## src/rtl/bf16_div_seq_pkg.sv

```systemverilog
// Shared types, constants and rounding helper for the sequential bfloat16 divider.
// Imported by the divider top and its restoring-step sub-module.
package bf16_div_seq_pkg;

  localparam int BF16_EXP_W  = 8;
  localparam int BF16_FRAC_W = 7;
  localparam int BF16_BIAS   = 127;
  localparam logic [15:0] BF16_QNAN = 16'h7FC0;
  localparam logic [BF16_EXP_W-1:0] BF16_INF_EXP = 8'hFF;

  typedef struct packed {
    logic                   sign;
    logic [BF16_EXP_W-1:0]  exp;
    logic [BF16_FRAC_W-1:0] frac;
  } bf16_t;

  typedef enum logic [2:0] {
    IDLE   = 3'd0,
    LOAD   = 3'd1,
    DIVIDE = 3'd2,
    ROUND  = 3'd3,
    DONE   = 3'd4
  } div_state_e;

  // Round-to-nearest-even increment decision.
  function automatic logic rne_inc(input logic lsb, input logic guard, input logic sticky);
    return guard & (lsb | sticky);
  endfunction

endpackage

```

## src/rtl/bf16_div_seq_frac_div_step.sv

```systemverilog
// One combinational restoring-division step: subtract the divisor when it fits,
// emit the quotient bit and return the doubled partial remainder.
module frac_div_step #(
  parameter int RW = 9,
  parameter int MW = 8
) (
  input  logic [RW-1:0] rem,
  input  logic [MW-1:0] m2,
  output logic [RW-1:0] next_rem,
  output logic          q_bit
);

  logic [RW:0]   trial_s;
  logic [RW-1:0] keep_s;

  // Trial subtraction; the borrow bit decides the quotient digit.
  always_comb begin
    trial_s  = {1'b0, rem} - {{(RW + 1 - MW){1'b0}}, m2};
    q_bit    = ~trial_s[RW];
    keep_s   = q_bit ? trial_s[RW-1:0] : rem;
    next_rem = RW'({keep_s, 1'b0});
  end

endmodule

```

## src/rtl/bf16_div_seq.sv

```systemverilog
// Multi-cycle bfloat16 divider with start/busy/done handshake, restoring radix-2
// mantissa division and round-to-nearest-even at fixed latency for every operand class.
module bf16_div_seq
  import bf16_div_seq_pkg::*;
#(
  parameter int EXP_WIDTH  = 8,
  parameter int FRAC_WIDTH = 7
) (
  input  logic                  clk_i,
  input  logic                  rst_i,
  input  logic                  start_i,
  output logic                  busy_o,
  output logic                  done_o,
  input  logic                  op1_sign,
  input  logic [EXP_WIDTH-1:0]  op1_exp,
  input  logic [FRAC_WIDTH-1:0] op1_frac,
  input  logic                  op2_sign,
  input  logic [EXP_WIDTH-1:0]  op2_exp,
  input  logic [FRAC_WIDTH-1:0] op2_frac,
  output logic                  op3_sign,
  output logic [EXP_WIDTH-1:0]  op3_exp,
  output logic [FRAC_WIDTH-1:0] op3_frac,
  output logic                  overflow
);

  localparam int MW = FRAC_WIDTH + 1;
  localparam int RW = FRAC_WIDTH + 2;
  localparam int QW = FRAC_WIDTH + 3;
  localparam int EW = EXP_WIDTH + 2;
  localparam int CW = $clog2(QW);
  localparam logic [EW-1:0] BIAS_E   = EW'((1 << (EXP_WIDTH - 1)) - 1);
  localparam logic [EW-1:0] ONES_E   = EW'((1 << EXP_WIDTH) - 1);
  localparam logic [EW-1:0] ONE_E    = EW'(1);
  localparam logic [CW-1:0] LAST_CNT = CW'(QW - 1);

  div_state_e state_r, state_s;
  logic [CW-1:0]         cnt_r;
  logic                  a_sign_r, b_sign_r;
  logic [EXP_WIDTH-1:0]  a_exp_r, b_exp_r;
  logic [FRAC_WIDTH-1:0] a_frac_r, b_frac_r;
  logic                  sign_r, nan_r, dz_r, zero_r;
  logic [EW-1:0]         exp_r;
  logic [MW-1:0]         m2_r;
  logic [RW-1:0]         rem_r;
  logic [QW-1:0]         quo_r;

  logic [RW-1:0]         next_rem_s;
  logic                  q_bit_s;
  logic [FRAC_WIDTH-1:0] fr_s;
  logic                  guard_s, sticky_s;
  logic [FRAC_WIDTH:0]   fr_rnd_s;
  logic [EW-1:0]         e_norm_s, e_fin_s;
  logic                  res_sign_s, res_ovf_s;
  logic [EXP_WIDTH-1:0]  res_exp_s;
  logic [FRAC_WIDTH-1:0] res_frac_s;

  frac_div_step #(.RW(RW), .MW(MW)) u_step (
    .rem      (rem_r),
    .m2       (m2_r),
    .next_rem (next_rem_s),
    .q_bit    (q_bit_s)
  );

  // FSM state register.
  always_ff @(posedge clk_i or posedge rst_i) begin
    if (rst_i) state_r <= IDLE;
    else       state_r <= state_s;
  end

  // FSM next-state logic.
  always_comb begin
    state_s = state_r;
    case (state_r)
      IDLE:    if (start_i) state_s = LOAD; else state_s = IDLE;
      LOAD:    state_s = DIVIDE;
      DIVIDE:  if (cnt_r == LAST_CNT) state_s = ROUND; else state_s = DIVIDE;
      ROUND:   state_s = DONE;
      DONE:    state_s = IDLE;
      default: state_s = IDLE;
    endcase
  end

  // Normalize, round and resolve special cases from the finished quotient.
  always_comb begin
    fr_s       = '0;
    guard_s    = 1'b0;
    sticky_s   = 1'b0;
    e_norm_s   = exp_r;
    res_sign_s = sign_r;
    res_exp_s  = '0;
    res_frac_s = '0;
    res_ovf_s  = 1'b0;
    // A quotient below 1.0 carries its hidden bit one place lower.
    if (quo_r[QW-1]) begin
      fr_s     = quo_r[QW-2 -: FRAC_WIDTH];
      guard_s  = quo_r[1];
      sticky_s = quo_r[0] | (|rem_r);
      e_norm_s = exp_r;
    end else begin
      fr_s     = quo_r[QW-3 -: FRAC_WIDTH];
      guard_s  = quo_r[0];
      sticky_s = |rem_r;
      e_norm_s = exp_r - ONE_E;
    end
    // Carry out of the fraction means the mantissa rounded up to 2.0.
    fr_rnd_s = {1'b0, fr_s} + {{FRAC_WIDTH{1'b0}}, rne_inc(fr_s[0], guard_s, sticky_s)};
    e_fin_s  = e_norm_s + {{(EW - 1){1'b0}}, fr_rnd_s[FRAC_WIDTH]};
    if (nan_r) begin
      res_sign_s = 1'b0;
      res_exp_s  = '1;
      res_frac_s = FRAC_WIDTH'(1) << (FRAC_WIDTH - 1);
      res_ovf_s  = 1'b1;
    end else if (dz_r) begin
      res_exp_s  = '1;
      res_ovf_s  = 1'b1;
    end else if (zero_r) begin
      res_exp_s  = '0;
      res_ovf_s  = 1'b0;
    end else if (!e_fin_s[EW-1] && (e_fin_s >= ONES_E)) begin
      res_exp_s  = '1;
      res_ovf_s  = 1'b1;
    end else if (e_fin_s[EW-1] || (e_fin_s == '0)) begin
      res_exp_s  = '0;
      res_ovf_s  = 1'b0;
    end else begin
      res_exp_s  = e_fin_s[EXP_WIDTH-1:0];
      res_frac_s = fr_rnd_s[FRAC_WIDTH-1:0];
      res_ovf_s  = 1'b0;
    end
  end

  // Operand capture, iteration datapath and registered results.
  always_ff @(posedge clk_i or posedge rst_i) begin
    if (rst_i) begin
      cnt_r    <= '0;
      a_sign_r <= 1'b0;
      b_sign_r <= 1'b0;
      a_exp_r  <= '0;
      b_exp_r  <= '0;
      a_frac_r <= '0;
      b_frac_r <= '0;
      sign_r   <= 1'b0;
      nan_r    <= 1'b0;
      dz_r     <= 1'b0;
      zero_r   <= 1'b0;
      exp_r    <= '0;
      m2_r     <= '0;
      rem_r    <= '0;
      quo_r    <= '0;
      busy_o   <= 1'b0;
      done_o   <= 1'b0;
      op3_sign <= 1'b0;
      op3_exp  <= '0;
      op3_frac <= '0;
      overflow <= 1'b0;
    end else begin
      case (state_r)
        IDLE: begin
          if (start_i) begin
            a_sign_r <= op1_sign;
            a_exp_r  <= op1_exp;
            a_frac_r <= op1_frac;
            b_sign_r <= op2_sign;
            b_exp_r  <= op2_exp;
            b_frac_r <= op2_frac;
            busy_o   <= 1'b1;
          end
        end
        LOAD: begin
          nan_r  <= (&a_exp_r) | (&b_exp_r);
          dz_r   <= (b_exp_r == '0);
          zero_r <= (a_exp_r == '0);
          sign_r <= a_sign_r ^ b_sign_r;
          exp_r  <= {2'b00, a_exp_r} - {2'b00, b_exp_r} + BIAS_E;
          m2_r   <= {1'b1, b_frac_r};
          rem_r  <= {1'b0, 1'b1, a_frac_r};
          quo_r  <= '0;
          cnt_r  <= '0;
        end
        DIVIDE: begin
          rem_r <= next_rem_s;
          quo_r <= {quo_r[QW-2:0], q_bit_s};
          cnt_r <= (cnt_r == LAST_CNT) ? '0 : cnt_r + CW'(1);
        end
        ROUND: begin
          op3_sign <= res_sign_s;
          op3_exp  <= res_exp_s;
          op3_frac <= res_frac_s;
          overflow <= res_ovf_s;
          done_o   <= 1'b1;
          busy_o   <= 1'b0;
        end
        DONE: begin
          done_o <= 1'b0;
        end
        default: begin
          done_o <= 1'b0;
          busy_o <= 1'b0;
        end
      endcase
    end
  end

endmodule

```

## config.mk

```make
export PLATFORM = asap7
export DESIGN_NAME = bf16_div_seq
export DESIGN_NICKNAME = d
export VERILOG_FILES = /design/src/rtl/bf16_div_seq_pkg.sv /design/src/rtl/bf16_div_seq_frac_div_step.sv /design/src/rtl/bf16_div_seq.sv
export SDC_FILE = /design/constraint.sdc
export NUM_CORES = 1
export LEC_CHECK = 0
export ABC_CLOCK_PERIOD_IN_PS = 390
export BUFFER_PORTS_ARGS = -buffer_cell BUFx2_ASAP7_75t_R
export CAP_MARGIN = 20
export CORE_MARGIN = 1
export CORE_UTILIZATION = 61
export CORNER = BC
export CTS_CLUSTER_SIZE = 8
export DETAILED_ROUTE_END_ITERATION = 8
export GPL_TIMING_DRIVEN = 1
export PLACE_DENSITY = 0.93
export SLEW_MARGIN = 10
export SYNTH_ARGS = -nofsm -noshare
export SYNTH_HDL_FRONTEND = slang
export SYNTH_HIERARCHICAL = 1
export SYNTH_MINIMUM_KEEP_SIZE = 0
export SYNTH_SLANG_ARGS = --single-unit
```

## constraint.sdc

```tcl
# times in ps, capacitances in fF
create_clock -name clk_i -period 390 [get_ports clk_i]
set_clock_uncertainty 15 [all_clocks]
set_input_delay 19.5 -clock clk_i [delete_from_list [all_inputs] [get_ports clk_i]]
set_output_delay 19.5 -clock clk_i [all_outputs]
set_load 10 [all_outputs]
```

## asap7_excerpts/config.mk

```make
# Excerpt of asap7/config.mk
# A value set with ?= is a default, which the design's own settings replace.
export DONT_USE_CELLS          = *x1p*_ASAP7* *xp*_ASAP7*
export DONT_USE_CELLS          += SDF* ICG*
export MIN_ROUTING_LAYER       ?= M2
export MIN_CLK_ROUTING_LAYER   ?= M4
export MAX_ROUTING_LAYER       ?= M7
```

## asap7_excerpts/tech.lef

```lef
# Excerpt of asap7/lef/asap7_tech_1x_201209.lef
LAYER M1
  TYPE ROUTING ;
  DIRECTION VERTICAL ;
  PITCH 0.036 ;
  WIDTH 0.018 ;
END M1
LAYER M2
  TYPE ROUTING ;
  DIRECTION HORIZONTAL ;
  WIDTH 0.018 ;
  PITCH 0.045 0.036 ;
END M2
LAYER M3
  TYPE ROUTING ;
  DIRECTION VERTICAL ;
  PITCH 0.036 ;
  WIDTH 0.018 ;
END M3
LAYER M4
  TYPE ROUTING ;
  DIRECTION HORIZONTAL ;
  PITCH 0.048 ;
  WIDTH 0.024 ;
END M4
LAYER M5
  TYPE ROUTING ;
  DIRECTION VERTICAL ;
  PITCH 0.048 ;
  WIDTH 0.024 ;
END M5
LAYER M6
  TYPE ROUTING ;
  DIRECTION HORIZONTAL ;
  PITCH 0.064 ;
  WIDTH 0.032 ;
END M6
LAYER M7
  TYPE ROUTING ;
  DIRECTION VERTICAL ;
  PITCH 0.064 ;
  WIDTH 0.032 ;
  TYPE ROUTING ;
  DIRECTION VERTICAL ;
END M7
# Excerpt of asap7/lef/asap7sc7p5t_28_R_1x_220121a.lef
SITE asap7sc7p5t
  CLASS CORE ;
  SIZE 0.054 BY 0.270 ;
END asap7sc7p5t
```

## asap7_excerpts/setRC.tcl

```tcl
# Excerpt of asap7/setRC.tcl
# kohm/um and fF/um, for estimates until the routed wires are extracted.
set_layer_rc -layer M2 -resistance 4.62311E-02 -capacitance 1.84542E-01
set_layer_rc -layer M3 -resistance 3.63251E-02 -capacitance 1.53955E-01
set_layer_rc -layer M4 -resistance 2.03083E-02 -capacitance 1.89434E-01
set_layer_rc -layer M5 -resistance 1.93005E-02 -capacitance 1.71593E-01
set_layer_rc -layer M6 -resistance 1.18619E-02 -capacitance 1.76146E-01
set_layer_rc -layer M7 -resistance 1.25311E-02 -capacitance 1.47030E-01
set_wire_rc -signal -resistance 3.23151E-02 -capacitance 1.73323E-01
set_wire_rc -clock -resistance 5.13971E-02 -capacitance 1.44549E-01
```

## asap7_excerpts/cells.lib

```liberty
/* Excerpt of the cell library that the flow read, with its values unchanged. Cells: for some kinds
   of gate, the type with the most total area after synthesis (run 1). It also covers part of the
   worst setup path after layout (run 1). Delay tables are given for some arcs of that path. Of an
   arc's conditions, only those that set its delay on the path are kept. Units and nominal
   conditions, the same in each file, are given once. Other cells, attributes and tables are
   omitted. */
/* asap7/lib/NLDM/asap7sc7p5t_INVBUF_RVT_FF_nldm_220122.lib.gz */
library (asap7sc7p5t_INVBUF_RVT_FF_nldm_211120) {
  delay_model : table_lookup;
  capacitive_load_unit (1,ff);
  leakage_power_unit : "1pW";
  time_unit : "1ps";
  voltage_unit : "1V";
  nom_temperature : 0;
  nom_voltage : 0.77;
  operating_conditions (PVT_0P77V_0C) {
    process : 1;
    temperature : 0;
    voltage : 0.77;
  }
  lu_table_template (delay_template_7x7_x1) {
    variable_1 : input_net_transition;
    variable_2 : total_output_net_capacitance;
  }
  cell (INVx1_ASAP7_75t_R) {
    area : 0.04374;
    leakage_power () {
      value : 32.6162;
    }
    pin (Y) {
      direction : output;
      function : "!A";
      timing () {
        related_pin : "A";
        timing_sense : negative_unate;
        timing_type : combinational;
        cell_fall (delay_template_7x7_x1) {
          index_1 ("5, 10, 20, 40, 80, 160, 320");
          index_2 ("0.72, 1.44, 2.88, 5.76, 11.52, 23.04, 46.08");
          values ( \
            "4.69356, 6.37879, 9.72935, 16.3992, 29.7051, 56.2699, 109.458", \
            "5.91043, 7.93671, 11.3697, 17.9746, 31.2557, 57.8164, 110.967", \
            "7.4414, 10.1602, 14.3589, 21.2492, 34.4354, 61.0358, 114.182", \
            "9.35102, 13.0167, 18.6943, 27.2499, 40.9069, 67.4718, 120.526", \
            "11.6061, 16.525, 24.021, 35.6269, 53.035, 80.1167, 133.667", \
            "14.0438, 20.6049, 30.6629, 45.8437, 69.4384, 104.651, 159.314", \
            "15.9662, 24.7547, 38.2493, 58.9832, 90.5531, 137.12, 207.424" \
          );
        }
      }
    }
    pin (A) {
      direction : input;
      capacitance : 0.683716;
      rise_capacitance : 0.683678;
      fall_capacitance : 0.683716;
    }
  }
}
/* asap7/lib/NLDM/asap7sc7p5t_OA_RVT_FF_nldm_211120.lib.gz */
library (asap7sc7p5t_OA_RVT_FF_nldm_211120) {
  cell (OA21x2_ASAP7_75t_R) {
    area : 0.10206;
    leakage_power () {
      value : 118.393;
    }
    pin (Y) {
      direction : output;
      function : "(A1 * B) + (A2 * B)";
    }
    pin (A1) {
      direction : input;
      capacitance : 0.618357;
      rise_capacitance : 0.61012;
      fall_capacitance : 0.618357;
    }
    pin (A2) {
      direction : input;
      capacitance : 0.64849;
      rise_capacitance : 0.64849;
      fall_capacitance : 0.648421;
    }
    pin (B) {
      direction : input;
      capacitance : 0.636321;
      rise_capacitance : 0.636321;
      fall_capacitance : 0.629252;
    }
  }
}
/* asap7/lib/NLDM/asap7sc7p5t_SIMPLE_RVT_FF_nldm_211120.lib.gz */
library (asap7sc7p5t_SIMPLE_RVT_FF_nldm_250407) {
  lu_table_template (delay_template_7x7) {
    variable_1 : input_net_transition;
    variable_2 : total_output_net_capacitance;
  }
  cell (FAx1_ASAP7_75t_R) {
    area : 0.20412;
    pin (CON) {
      direction : output;
      function : "(!A * !B) + (!A * !CI) + (!B * !CI)";
      timing () {
        related_pin : "CI";
        timing_sense : negative_unate;
        timing_type : combinational;
        when : "(!A * B)";
        cell_rise (delay_template_7x7) {
          index_1 ("5, 10, 20, 40, 80, 160, 320");
          index_2 ("0.72, 1.44, 2.88, 5.76, 11.52, 23.04, 46.08");
          values ( \
            "13.4748, 17.357, 24.9282, 39.8634, 69.5852, 128.93, 247.564", \
            "14.9002, 18.8075, 26.4331, 41.4159, 71.1427, 130.533, 249.192", \
            "17.9819, 21.8717, 29.5052, 44.5427, 74.3594, 133.754, 252.422", \
            "23.0376, 27.7676, 35.8551, 50.8996, 80.7694, 140.195, 258.893", \
            "29.8491, 36.0523, 46.5197, 63.7903, 93.7402, 153.196, 271.911", \
            "39.5308, 47.439, 60.9668, 83.2717, 119.301, 179.353, 298.026", \
            "53.6574, 63.7387, 81.1901, 110.409, 157.159, 230.078, 350.627" \
          );
        }
      }
    }
    pin (SN) {
      direction : output;
      function : "(A * B * !CI) + (A * !B * CI) + (!A * B * CI) + (!A * !B * !CI)";
    }
    pin (A) {
      direction : input;
      capacitance : 2.04328;
      rise_capacitance : 2.04328;
      fall_capacitance : 2.0414;
    }
    pin (B) {
      direction : input;
      capacitance : 2.24198;
      rise_capacitance : 2.23871;
      fall_capacitance : 2.24198;
    }
    pin (CI) {
      direction : input;
      capacitance : 1.65129;
      rise_capacitance : 1.64904;
      fall_capacitance : 1.65129;
    }
  }
  cell (NAND2x1_ASAP7_75t_R) {
    area : 0.08748;
    cell_leakage_power : 73.0228;
    leakage_power () {
      value : 73.0228;
    }
    pin (Y) {
      direction : output;
      function : "(!A) + (!B)";
    }
    pin (A) {
      direction : input;
      capacitance : 1.07898;
      rise_capacitance : 1.07898;
      fall_capacitance : 1.04531;
    }
    pin (B) {
      direction : input;
      capacitance : 1.08055;
      rise_capacitance : 1.07894;
      fall_capacitance : 1.08055;
    }
  }
  cell (XNOR2x2_ASAP7_75t_R) {
    area : 0.16038;
    cell_leakage_power : 154.365;
    leakage_power () {
      value : 154.365;
    }
    pin (Y) {
      direction : output;
      function : "(A * B) + (!A * !B)";
    }
    pin (A) {
      direction : input;
      capacitance : 1.08224;
      rise_capacitance : 1.07583;
      fall_capacitance : 1.08224;
    }
    pin (B) {
      direction : input;
      capacitance : 1.01434;
      rise_capacitance : 1.01434;
      fall_capacitance : 0.918217;
    }
  }
}
/* asap7/lib/NLDM/asap7sc7p5t_SEQ_RVT_FF_nldm_220123.lib */
library (asap7sc7p5t_SEQ_RVT_FF_nldm_220123) {
  cell (DFFASRHQNx1_ASAP7_75t_R) {
    area : 0.37908;
    leakage_power () {
      value : 190.671;
    }
    pin (QN) {
      direction : output;
      function : "IQN";
    }
    pin (CLK) {
      direction : input;
      capacitance : 0.503152;
      rise_capacitance : 0.503152;
      fall_capacitance : 0.502958;
    }
    pin (D) {
      direction : input;
      capacitance : 0.623429;
      rise_capacitance : 0.623429;
      fall_capacitance : 0.620511;
    }
    pin (RESETN) {
      direction : input;
      capacitance : 0.802909;
      rise_capacitance : 0.802909;
      fall_capacitance : 0.800303;
    }
    pin (SETN) {
      direction : input;
      capacitance : 1.16446;
      rise_capacitance : 1.16211;
      fall_capacitance : 1.16446;
    }
    ff (IQN,IQNN) {
      clear : "!SETN";
      clocked_on : "CLK";
      next_state : "!D";
      preset : "!RESETN";
    }
  }
}
```

; Cells and area after synthesis (run 1), for the excerpt's cell types
[synth_cells_by_type]
columns = lib_cell, count, area_um2
row1 = DFFASRHQNx1, 99, 37.529
row2 = NAND2x1, 75, 6.561
row3 = OA21x2, 58, 5.919
row4 = XNOR2x2, 33, 5.293
row5 = INVx1, 88, 3.849
row6 = FAx1, 4, 0.816
row7 = other types (44), 331, 37.369
row8 = total, 688, 97.336

; Cell delays on the worst setup path of the routed design (run 1)
; With extracted wires. A load is pins plus wire; the timer also models wire resistance, so a delay can differ from the table's value at that load.
[layout_path_start]
path_type = reg-to-reg
launch_clock_arrival_ps = 50.9
[layout_arcs]
columns = lib_cell, pins, edges, input_wire_delay_ps, input_transition_ps, fanout, output_load_fF, cell_delay_ps, t_out_ps
row1 = DFFASRHQNx1, CLK to QN, rise to rise, 0.0, 24.1, 5, 4.99, 58.1, 109.0
row2 = INVx1, A to Y, rise to fall, 0.6, 41.1, 2, 1.71, 14.2, 123.8
row3 = OR2x2, B to Y, fall to fall, 0.0, 18.0, 1, 1.16, 19.6, 143.5
row4 = MAJx2, C to Y, fall to fall, 0.1, 8.0, 1, 1.83, 20.9, 164.5
row5 = FAx1, CI to CON, fall to rise, 0.1, 10.6, 1, 0.86, 15.8, 180.4
row6 = INVx1, A to Y, rise to fall, 0.1, 31.6, 1, 2.11, 14.0, 194.5
row7 = FAx1, CI to CON, fall to rise, 0.3, 18.3, 2, 2.19, 25.2, 220.1
row8 = INVx1, A to Y, rise to fall, 0.4, 43.7, 1, 1.84, 14.9, 235.3
row9 = FAx1, CI to CON, fall to rise, 0.1, 19.2, 2, 2.46, 27.0, 262.4
row10 = XNOR2x2, B to Y, rise to rise, 0.1, 48.0, 1, 1.11, 28.5, 291.0
row11 = XNOR2x2, B to Y, rise to fall, 0.1, 8.8, 2, 2.04, 26.5, 317.6
row12 = AND2x2, A to Y, fall to fall, 0.1, 10.4, 3, 2.83, 18.7, 336.4
row13 = AO21x1, A2 to Y, fall to fall, 0.2, 10.8, 2, 1.87, 18.3, 355.0
row14 = XNOR2x2, B to Y, fall to rise, 0.2, 13.0, 1, 0.72, 21.4, 376.6
row15 = OA21x2, A2 to Y, rise to rise, 0.0, 6.8, 1, 0.85, 14.6, 391.2
[layout_path_end]
t_arrival_ps = 391.3
required_time_ps = 415.5
setup_slack_ps = 24.2

==> metrics.yaml, run 1 <==
status: "finished with violations"
violations: "hold timing"
dieArea_um2: 214
total_power_uw: 3020
die_w_um: 14.6
cts_buffers: 9
area_growth_pct: 20.0
wirelength_um: 1980
synth_async_sr_flop_share_pct: 100
grt_pass1_vias: 6638
grt_max_degree: 100
busiest_layer: "M3"
slew_headroom_pct: 36.4
worstReg2RegStart: "a_exp_r[0]"
gp_congestion: 0.556
endpoint_kind: "register"
grt_pass1_wl_um: 3190
cp_data_required_time_ps: 416
grt-ovfl-total: 0
worstMarginPinSlew_ps: 204
clockRootBuffer: "BUFx4"
synth_cells: 688
cts_sinks: 99
period_needed_ps: 366
synth-seq-cells: 99
nets: 976
drive_above_1_share_pct: 42.8
maxSlewViolCount: 0
yosysSeqAreaShare_pct: 38.6
antennaDiodeCount: 0
io_buffer_count: 53
synth_ff_type: "DFFASRHQNx1"
vias: 7248
peakVddDrop_mv: 7.11
clock.fmax_mhz: 2730
power_frac_seq_pct: 27.8
insertion_delay_ps: 53
hp-class: "in2async"
fin_crit_sh_pct: 93.8
utilization_pct: 74.7
pwr_density_cell_nw_per_um2: 25900
pwr-share-comb_pct: 64.5
start_util_pct: 62.3
cts_setup_buffers: 0
clk_pin_slew_ps: 27
cp-startpoint: "a_exp_r[0]"
internal-power_uw: 1720
io_pins: 54
crit_path_start_kind: "register"
maxCapViolCount: 0
crit_fanout: 5
hold_buffers: 120
routedWlPerCell_um: 1.92
arrival_ps: 391
sw_frac_of_total_pct: 43.1
syn_area_um2: 97.3
p_switching_uw: 1300
htreeDepth: 3
fin_hold_ws_ps: -4.71
ctsResizeCount: 0
via_per_inst: 7.01
m4_usage_pct: 3.07
r2r_slack_ps: 24
grt.total_usage_pct: 11.4
p_leak_uw: 0.0626
first_pass_iters: 4
setup_violations: 0
crit_end: "exp_r[8]"
fin_setup_tns_ps: 0
rows: 46
drt_iter0_drc: 253
cts_tree: "built"
hold_violations: 14
die_height_um: 14.6
clockPowerShare_pct: 7.6
gr-usage-m3_pct: 25.2
coreArea_um2: 156
crit_type: "reg2reg"
reg2reg_depth: 14
avgSynthCellArea_um2: 0.141
cts_buffer_depth: 2
dp_hpwl_um: 1180
use_m2_pct: 25.1
synth_warnings: 33
synth.distinct_cells: 50
rsz0062_at_grt: "no"
regToRegEndpoint: "exp_r[8]"
drc: 0
ant_nets: 0
==> Yosys cell counts (all sizes together), types with 12 or more instances <==
cell	instances	area, um^2
AND2	35	3.06
AND3	17	1.62
AND4	13	1.34
AO21	35	3.09
AOI21	14	1.63
BUF	44	3.89
DFFASRHQN	99	37.5
INV	89	3.95
NAND2	75	6.56
OA21	58	5.92
OA211	15	1.75
OAI22	13	1.90
OR3	17	1.49
OR4	13	1.34
XNOR2	38	6.17
XOR2	12	1.92
==> cells in the final DEF (no fill, tap or decap), types with 17 or more instances in the layout <==
| cell type | Yosys | routed |
|---|---|---|
| AO21x1 | 33 | 33 |
| TIEHIx1 | 1 | 99 |
| AND2x2 | 35 | 35 |
| XNOR2x2 | 33 | 33 |
| DFFASRHQNx1 | 99 | 99 |
| OA21x2 | 58 | 58 |
| BUFx2 | 31 | 176 |
| NAND2x1 | 75 | 75 |
| INVx1 | 88 | 87 |
| OR3x1 | 17 | 17 |
==> area by class of cell <==
type                    instances  area [um^2]
repair buffers                184         13.6
multi-input cells             454         51.9
fillers                       572         39.5
well taps                      92         2.68
inverters                      89         3.97
tie cells                     100         4.37
clock buffers                   9        0.919
flip-flops and latches         99         37.5
clock inverters                 7         1.85
==> power by group through the flow <==
stage	Combinational (uW)	Sequential (uW)	Clock, uW
after global placement	1800	838	0
after CTS	1920	831	227
after detailed placement	1820	843	0
after global routing	2020	852	240
after floorplan	1810	754	0
final	1950	841	231
==> kinds of logic (layout without fill, tap and decap cells) <==
group / after synthesis / in the layout / share of synthesized area (%)
other cells: 2 / 100 / 0.0899
buf+inv: 133 / 289 / 8.06
flops: 99 / 99 / 38.6
compound gates: 190 / 190 / 23.5
simple gates: 199 / 199 / 19.1
fa+ha+maj: 15 / 15 / 2.32
xor+xnor: 50 / 50 / 8.31
==> worst min path at each step <==
stage,slack (ps),end,from,cells past startpoint
6_report,-5,a_frac_r[1],rst_i,5
5_1_grt,0.04,b_frac_r[6],op2_frac[6],5
4_1_cts,0.05,b_exp_r[3],op2_exp[3],5
3_5_place_dp,21,a_exp_r[4],op1_exp[4],2
3_3_place_gp,21,b_frac_r[2],op2_frac[2],2
2_1_floorplan,9,a_exp_r[5],op1_exp[5],1
==> worst max-delay path, stage by stage, from the launching register on <==
cell         delay [ps]
DFFASRHQNx1          58
INVx1                14
OR2x2                20
MAJx2                21
FAx1                 16
INVx1                14
FAx1                 25
INVx1                15
FAx1                 27
XNOR2x2              28
XNOR2x2              26
AND2x2               19
AO21x1               18
XNOR2x2              21
OA21x2               15
==> flip-flops by register name, summed over array words and instances (netlist names), 3 cells and up <==
signal    cells
a_exp_r       8
a_frac_r      7
b_exp_r       8
b_frac_r      7
cnt_r         4
exp_r        10
m2_r          8
op3_exp       8
op3_frac      7
quo_r        10
rem_r         9
state_r       3
==> through the flow <==
step | instances | hold WS (ps) | setup slack [ps] | instance area [um^2]
6_report | 1034 | -4.71 | 24.2 | 117
5_1_grt | 1034 | 0.0382 | 12.8 | 117
2_1_floorplan | 786 | 9.38 | 48.5 | 102
4_1_cts | 1031 | 0.0500 | 27.1 | 117
3_3_place_gp | 895 | 20.8 | 41.9 | 105
3_5_place_dp | 895 | 20.9 | 32.7 | 105
==> layer usage <==
layer | vias up | wire, um
M7 | - | 0
M6 | 0 | 0
M5 | 0 | 33
M4 | 32 | 243
M3 | 573 | 1070
M2 | 3924 | 638
M1 | 2719 | -
Note: power is estimated with default switching activity, not from simulation.
==> run 2: changes to the inputs <==
PLACE_DENSITY = 0.83   (was 0.93)
REMOVE_ABC_BUFFERS = 1   (was default)
==> run 2 against run 1 <==
Effect of this change: the flow now finishes without violations; maximum frequency up 2.6%; non-clock buffer count down 24; global-route usage down 1.2 points; worst setup slack better by 9.1 ps; first-iteration DRC count down 31%; design area down 2.3%; sequential share of layout area up 0.74 points; highest routed layer unchanged.
==> metrics.yaml, run 2 (synthesis results as in run 1) <==
gp_congestion: 0.546
worstReg2RegStart: "a_exp_r[0]"
arrival_ps: 378
ctsResizeCount: 0
setup_violations: 0
period_needed_ps: 357
clockRootBuffer: "BUFx4"
wl_m2_um: 641
hp-class: "in2reg"
area_growth_pct: 17.3
die_w_um: 14.6
hold_violations: 0
pwr_density_cell_nw_per_um2: 26300
worstMarginPinSlew_ps: 169
slowest_delay_ps: 56
maxSlewViolCount: 0
htreeDepth: 3
clockPowerShare_pct: 8.0
dp_cells: 895
drt_iter0_drc: 175
grt-ovfl-total: 0
crit_chain: "INVx1, OR2x2, MAJx2, FAx1, INVx1, FAx1, INVx1, FAx1, XNOR2x2, XNOR2x2, AND2x2, AO21x1, XNOR2x2, OA21x2"
maxCapViolCount: 0
layout_commonest_cell: "BUFx2"
crit_fanout: 5
io_buffer_count: 53
die_height_um: 14.6
clk_pin_slew_ps: 22
peakVddDrop_mv: 6.78
worstHoldPathCells: 5
hold_path_end: "b_frac_r[3]"
vias: 6968
cts_buffers: 9
multi_input_area_um2: 51.9
routedWlPerCell_um: 1.74
m4_usage_pct: 2.25
drc: 0
rsz0062_at_grt: "no"
grt.total_usage_pct: 10.3
worstHoldStart: "op2_frac[3]"
ant_nets: 0
reg2reg_depth: 14
sw_frac_of_total_pct: 41.7
fin_setup_tns_ps: 0
slew_headroom_pct: 47.3
antennaDiodeCount: 0
cts_sinks: 99
grt_pass1_wl_um: 2920
drive_above_1_share_pct: 41.3
use_m2_pct: 23.0
top_regs: "exp_r x10, quo_r x10, rem_r x9"
busiest_layer: "M2"
grt_pass1_vias: 6480
power_frac_seq_pct: 27.7
dp_hpwl_um: 1240
insertion_delay_ps: 49
wl_m4_um: 155
wirelength_um: 1760
coreArea_um2: 156
io_pins: 54
rows: 46
endpoint_kind: "register"
clock.fmax_mhz: 2800
final_cells: 1010
p_leak_uw: 0.0617
cts_tree: "built"
wl_m3_um: 934
crit_type: "reg2reg"
gr-usage-m3_pct: 22.4
cp_data_required_time_ps: 412
nets: 952
seq_area_um2: 37.5
p_switching_uw: 1250
crit_slowest_cell: "DFFASRHQNx1"
via_per_inst: 6.90
status: "completed"
pwr-share-comb_pct: 64.3
start_util_pct: 62.3
cp-startpoint: "a_exp_r[0]"
cts_setup_buffers: 0
first_pass_iters: 4
crit_path_start_kind: "register"
r2r_slack_ps: 33
grt_max_degree: 52
dieArea_um2: 214
fill_cells: 703
hold_buffers: 98
fin_crit_sh_pct: 91.4
layout_common_cells: "BUFx2 (154), DFFASRHQNx1 (99), TIEHIx1 (99)"
internal-power_uw: 1750
regToRegEndpoint: "exp_r[8]"
cts_buffer_depth: 2
run 2: cell types whose count changed in the layout (fill, tap and decap cells not counted):
cell | before | now
INVx5 | 1 | 2
BUFx12 | 0 | 2
CKINVDCx5p33 | 2 | 0
BUFx2 | 176 | 154
INVx4 | 1 | 0
BUFx8 | 0 | 1
CKINVDCx6p67 | 3 | 0
run 2: power groups by stage:
stage | clock (uW) | sequential, uW | combinational (uW)
global route | 249 | 844 | 2000
floorplan | 0 | 823 | 1660
finish | 239 | 831 | 1930
CTS | 240 | 829 | 1920
detailed placement | 0 | 840 | 1830
global placement | 0 | 835 | 1800
run 2: worst max-delay path by stage:
stage / endpoint / slack [ps]
after global routing: exp_r[8] / 23
after global placement: exp_r[8] / 42
after detailed placement: exp_r[8] / 36
after CTS: exp_r[8] / 33
after floorplan: exp_r[8] / 48
final: exp_r[8] / 33
run 2: layer usage:
metal / vias to the layer above / share of wire [%]
M6: 0 / 0
M2: 3861 / 36
M1: 2671 / -
M5: 0 / 1.5
M7: - / 0
M4: 36 / 8.8
M3: 400 / 53
run 2: area by class of cell:
type                            instances  area share (%)
Multi-Input combinational cell        454            45.5
Sequential cell                        99            32.9
Timing Repair Buffer                  160            10.4
Tie cell                              100            3.83
Inverter                               89            3.47
Tap cell                               92            2.35
Clock buffer                           14            1.49
Clock inverter                          2           0.153
run 2: critical path, delay by kind of cell (launching register included):
kind                     cells  cell delay [ps]
XOR/XNOR                     3               76
AO/OA/AOI/OAI                2               33
adder cells (fa/ha/maj)      4               84
flip-flops                   1               56
buffers and inverters        3               41
AND/OR/NAND/NOR              2               38
run 2: per-stage QoR:
step | area [um^2] | worst slack [ps] | utilization, % | total power, uW | hold slack, ps
after global routing | 114 | 23.4 | 73.1 | 3100 | 0.440
after CTS | 114 | 32.7 | 73.0 | 2990 | 0.627
after detailed placement | 105 | 35.7 | 67.2 | 2670 | 20.9
after global placement | 105 | 42.3 | 67.2 | 2630 | 20.8
final | 114 | 33.3 | 73.1 | 3000 | 1.92
after floorplan | 97.7 | 48.3 | - | 2490 | 9.38
==> run 3: changes to the inputs <==
CORE_UTILIZATION = 55   (was 61)
PLACE_DENSITY = 0.77   (was 0.83)
==> run 3 against run 2 <==
Effect of this change: die area rose by 9.4%; first-iteration DRC count grew 0.57%; critical path type unchanged; worst setup slack lost 0.75 ps; largest power group unchanged; core utilization shrank 6.3 points; combinational power hardly changed; final cell count up 0.99%; non-clock buffer count up 6; maximum frequency fell by 0.21%; critical path depth unchanged; clock-buffer cell count fell by 3.
==> metrics.yaml, run 3 (synthesis results as in run 1) <==
crit_type: "reg2reg"
crit_fanout: 5
worst-path-buf-inv: 3
cts_tree: "built"
layout_common_cells: "BUFx2 (160), DFFASRHQNx1 (99), TIEHIx1 (99)"
dp_hpwl_um: 1230
ant_nets: 0
crit_chain: "INVx1, OR2x2, MAJx2, FAx1, INVx1, FAx1, INVx1, FAx1, XNOR2x2, XNOR2x2, AND2x2, AO21x1, XNOR2x2, OA21x2"
grt_max_degree: 60
clk_pin_slew_ps: 23
endpoint_kind: "register"
cp_data_required_time_ps: 412
slew_headroom_pct: 33.0
setup_slack_ps: 32.6
period_needed_ps: 357
cts_setup_buffers: 0
hp-class: "in2reg"
dieArea_um2: 234
wirelength_um: 1750
start_util_pct: 56.8
clockRootBuffer: "BUFx4"
gp_congestion: 0.580
fin_crit_sh_pct: 91.6
hold_violations: 0
crit_slowest_cell: "DFFASRHQNx1"
clock.fmax_mhz: 2800
io_pins: 54
grt_pass1_wl_um: 2930
coreArea_um2: 171
io_buffer_count: 53
routedWlPerCell_um: 1.71
worstMarginPinSlew_ps: 214
drive_above_1_share_pct: 41.7
die_w_um: 15.3
rows: 48
crit_path_start_kind: "register"
setup_violations: 0
slowest_delay_ps: 56
p_leak_uw: 0.0618
fin_setup_tns_ps: 0
layout_commonest_cell: "BUFx2"
htreeDepth: 3
vias: 6945
cts_sinks: 99
die_height_um: 15.3
multi_input_area_um2: 51.9
post-place-ws_ps: 37.6
top_regs: "exp_r x10, quo_r x10, rem_r x9"
rsz0062_at_grt: "no"
via_per_inst: 6.81
maxCapViolCount: 0
antennaDiodeCount: 0
first_pass_iters: 4
pwr_density_cell_nw_per_um2: 26000
grt-ovfl-total: 0
cts_buffers: 9
peakVddDrop_mv: 6.25
fill_cells: 838
area_growth_pct: 17.7
drc: 0
cts_buffer_depth: 2
insertion_delay_ps: 50
critical_path.top_delay_family: "adder cells"
maxSlewViolCount: 0
seq_area_um2: 37.5
status: "completed"
drt_iter0_drc: 176
arrival_ps: 380
grt.total_usage_pct: 9.44
grt_pass1_vias: 6464
nets: 958
==> run 3: cell count changes in the layout (fill, tap and decap cells not counted) <==
| cell | delta |
|---|---|
| BUFx12 | -1 |
| BUFx3 | -2 |
| INVx5 | +1 |
| BUFx6f | +1 |
| INVx4 | +1 |
| BUFx2 | +6 |
| INVx3 | +1 |
| BUFx8 | -1 |
==> run 3: per-layer routing <==
metal / vias up / global-route usage, % / routed length, um
M3: 346 / 20.1 / 923
M6: 0 / 0 / 0
M2: 3878 / 21.2 / 639
M1: 2681 / - / -
M4: 40 / 2.19 / 148
M5: 0 / 2.42 / 35
M7: - / 0 / 0
==> run 3: what timing repair did <==
item                                   CTS  global route
hold buffers                            99             7
endpoints found under the hold margin   42             7
gates resized for setup                  0             0
==> run 3: through the flow <==
step | area [um^2] | hold WS (ps) | cells | util, % | total power [uW]
after detailed placement | 105 | 21.0 | 898 | 61.3 | 2670
after global routing | 115 | 0.156 | 1020 | 66.8 | 3080
after CTS | 114 | 0.0353 | 1013 | 66.5 | 2970
after global placement | 105 | 20.8 | 898 | 61.3 | 2630
after floorplan | 97.7 | 9.38 | 742 | - | 2490
final | 115 | 1.50 | 1020 | 66.8 | 2980
==> run 3: area by class of cell <==
type / instances / share of cell area [%]
clock buffers: 11 / 1.07
tie cells: 100 / 3.82
well taps: 96 / 2.44
multi-input cells: 454 / 45.3
repair buffers: 166 / 10.8
flip-flops and latches: 99 / 32.8
inverters: 89 / 3.46
clock inverters: 5 / 0.382
==> run 3: worst paths after layout <==
check	cells past startpoint	start	endpoint	slack, ps
setup / recovery	14	a_exp_r[0]	exp_r[8]	33
hold / removal	5	op1_exp[4]	a_exp_r[4]	2
setup reg to reg	14	a_exp_r[0]	exp_r[8]	33
hold reg to reg	1	m2_r[7]	m2_r[7]	24
max in group asynchronous	4	rst_i	a_frac_r[2]	250
min in group asynchronous	3	rst_i	a_exp_r[2]	2
==> run 3: report_power, final <==
group / total (uW) / internal (uW) / switching (uW)
Sequential: 831 / 612 / 219
Clock: 222 / 84.7 / 137
Combinational: 1920 / 1030 / 896
Total: 2980 / 1730 / 1250
==> run 3: worst min-delay path, stage by stage <==
cell and delay, ps:
BUFx2 10, BUFx2 12, BUFx2 12, OA21x2 15, BUFx2 12
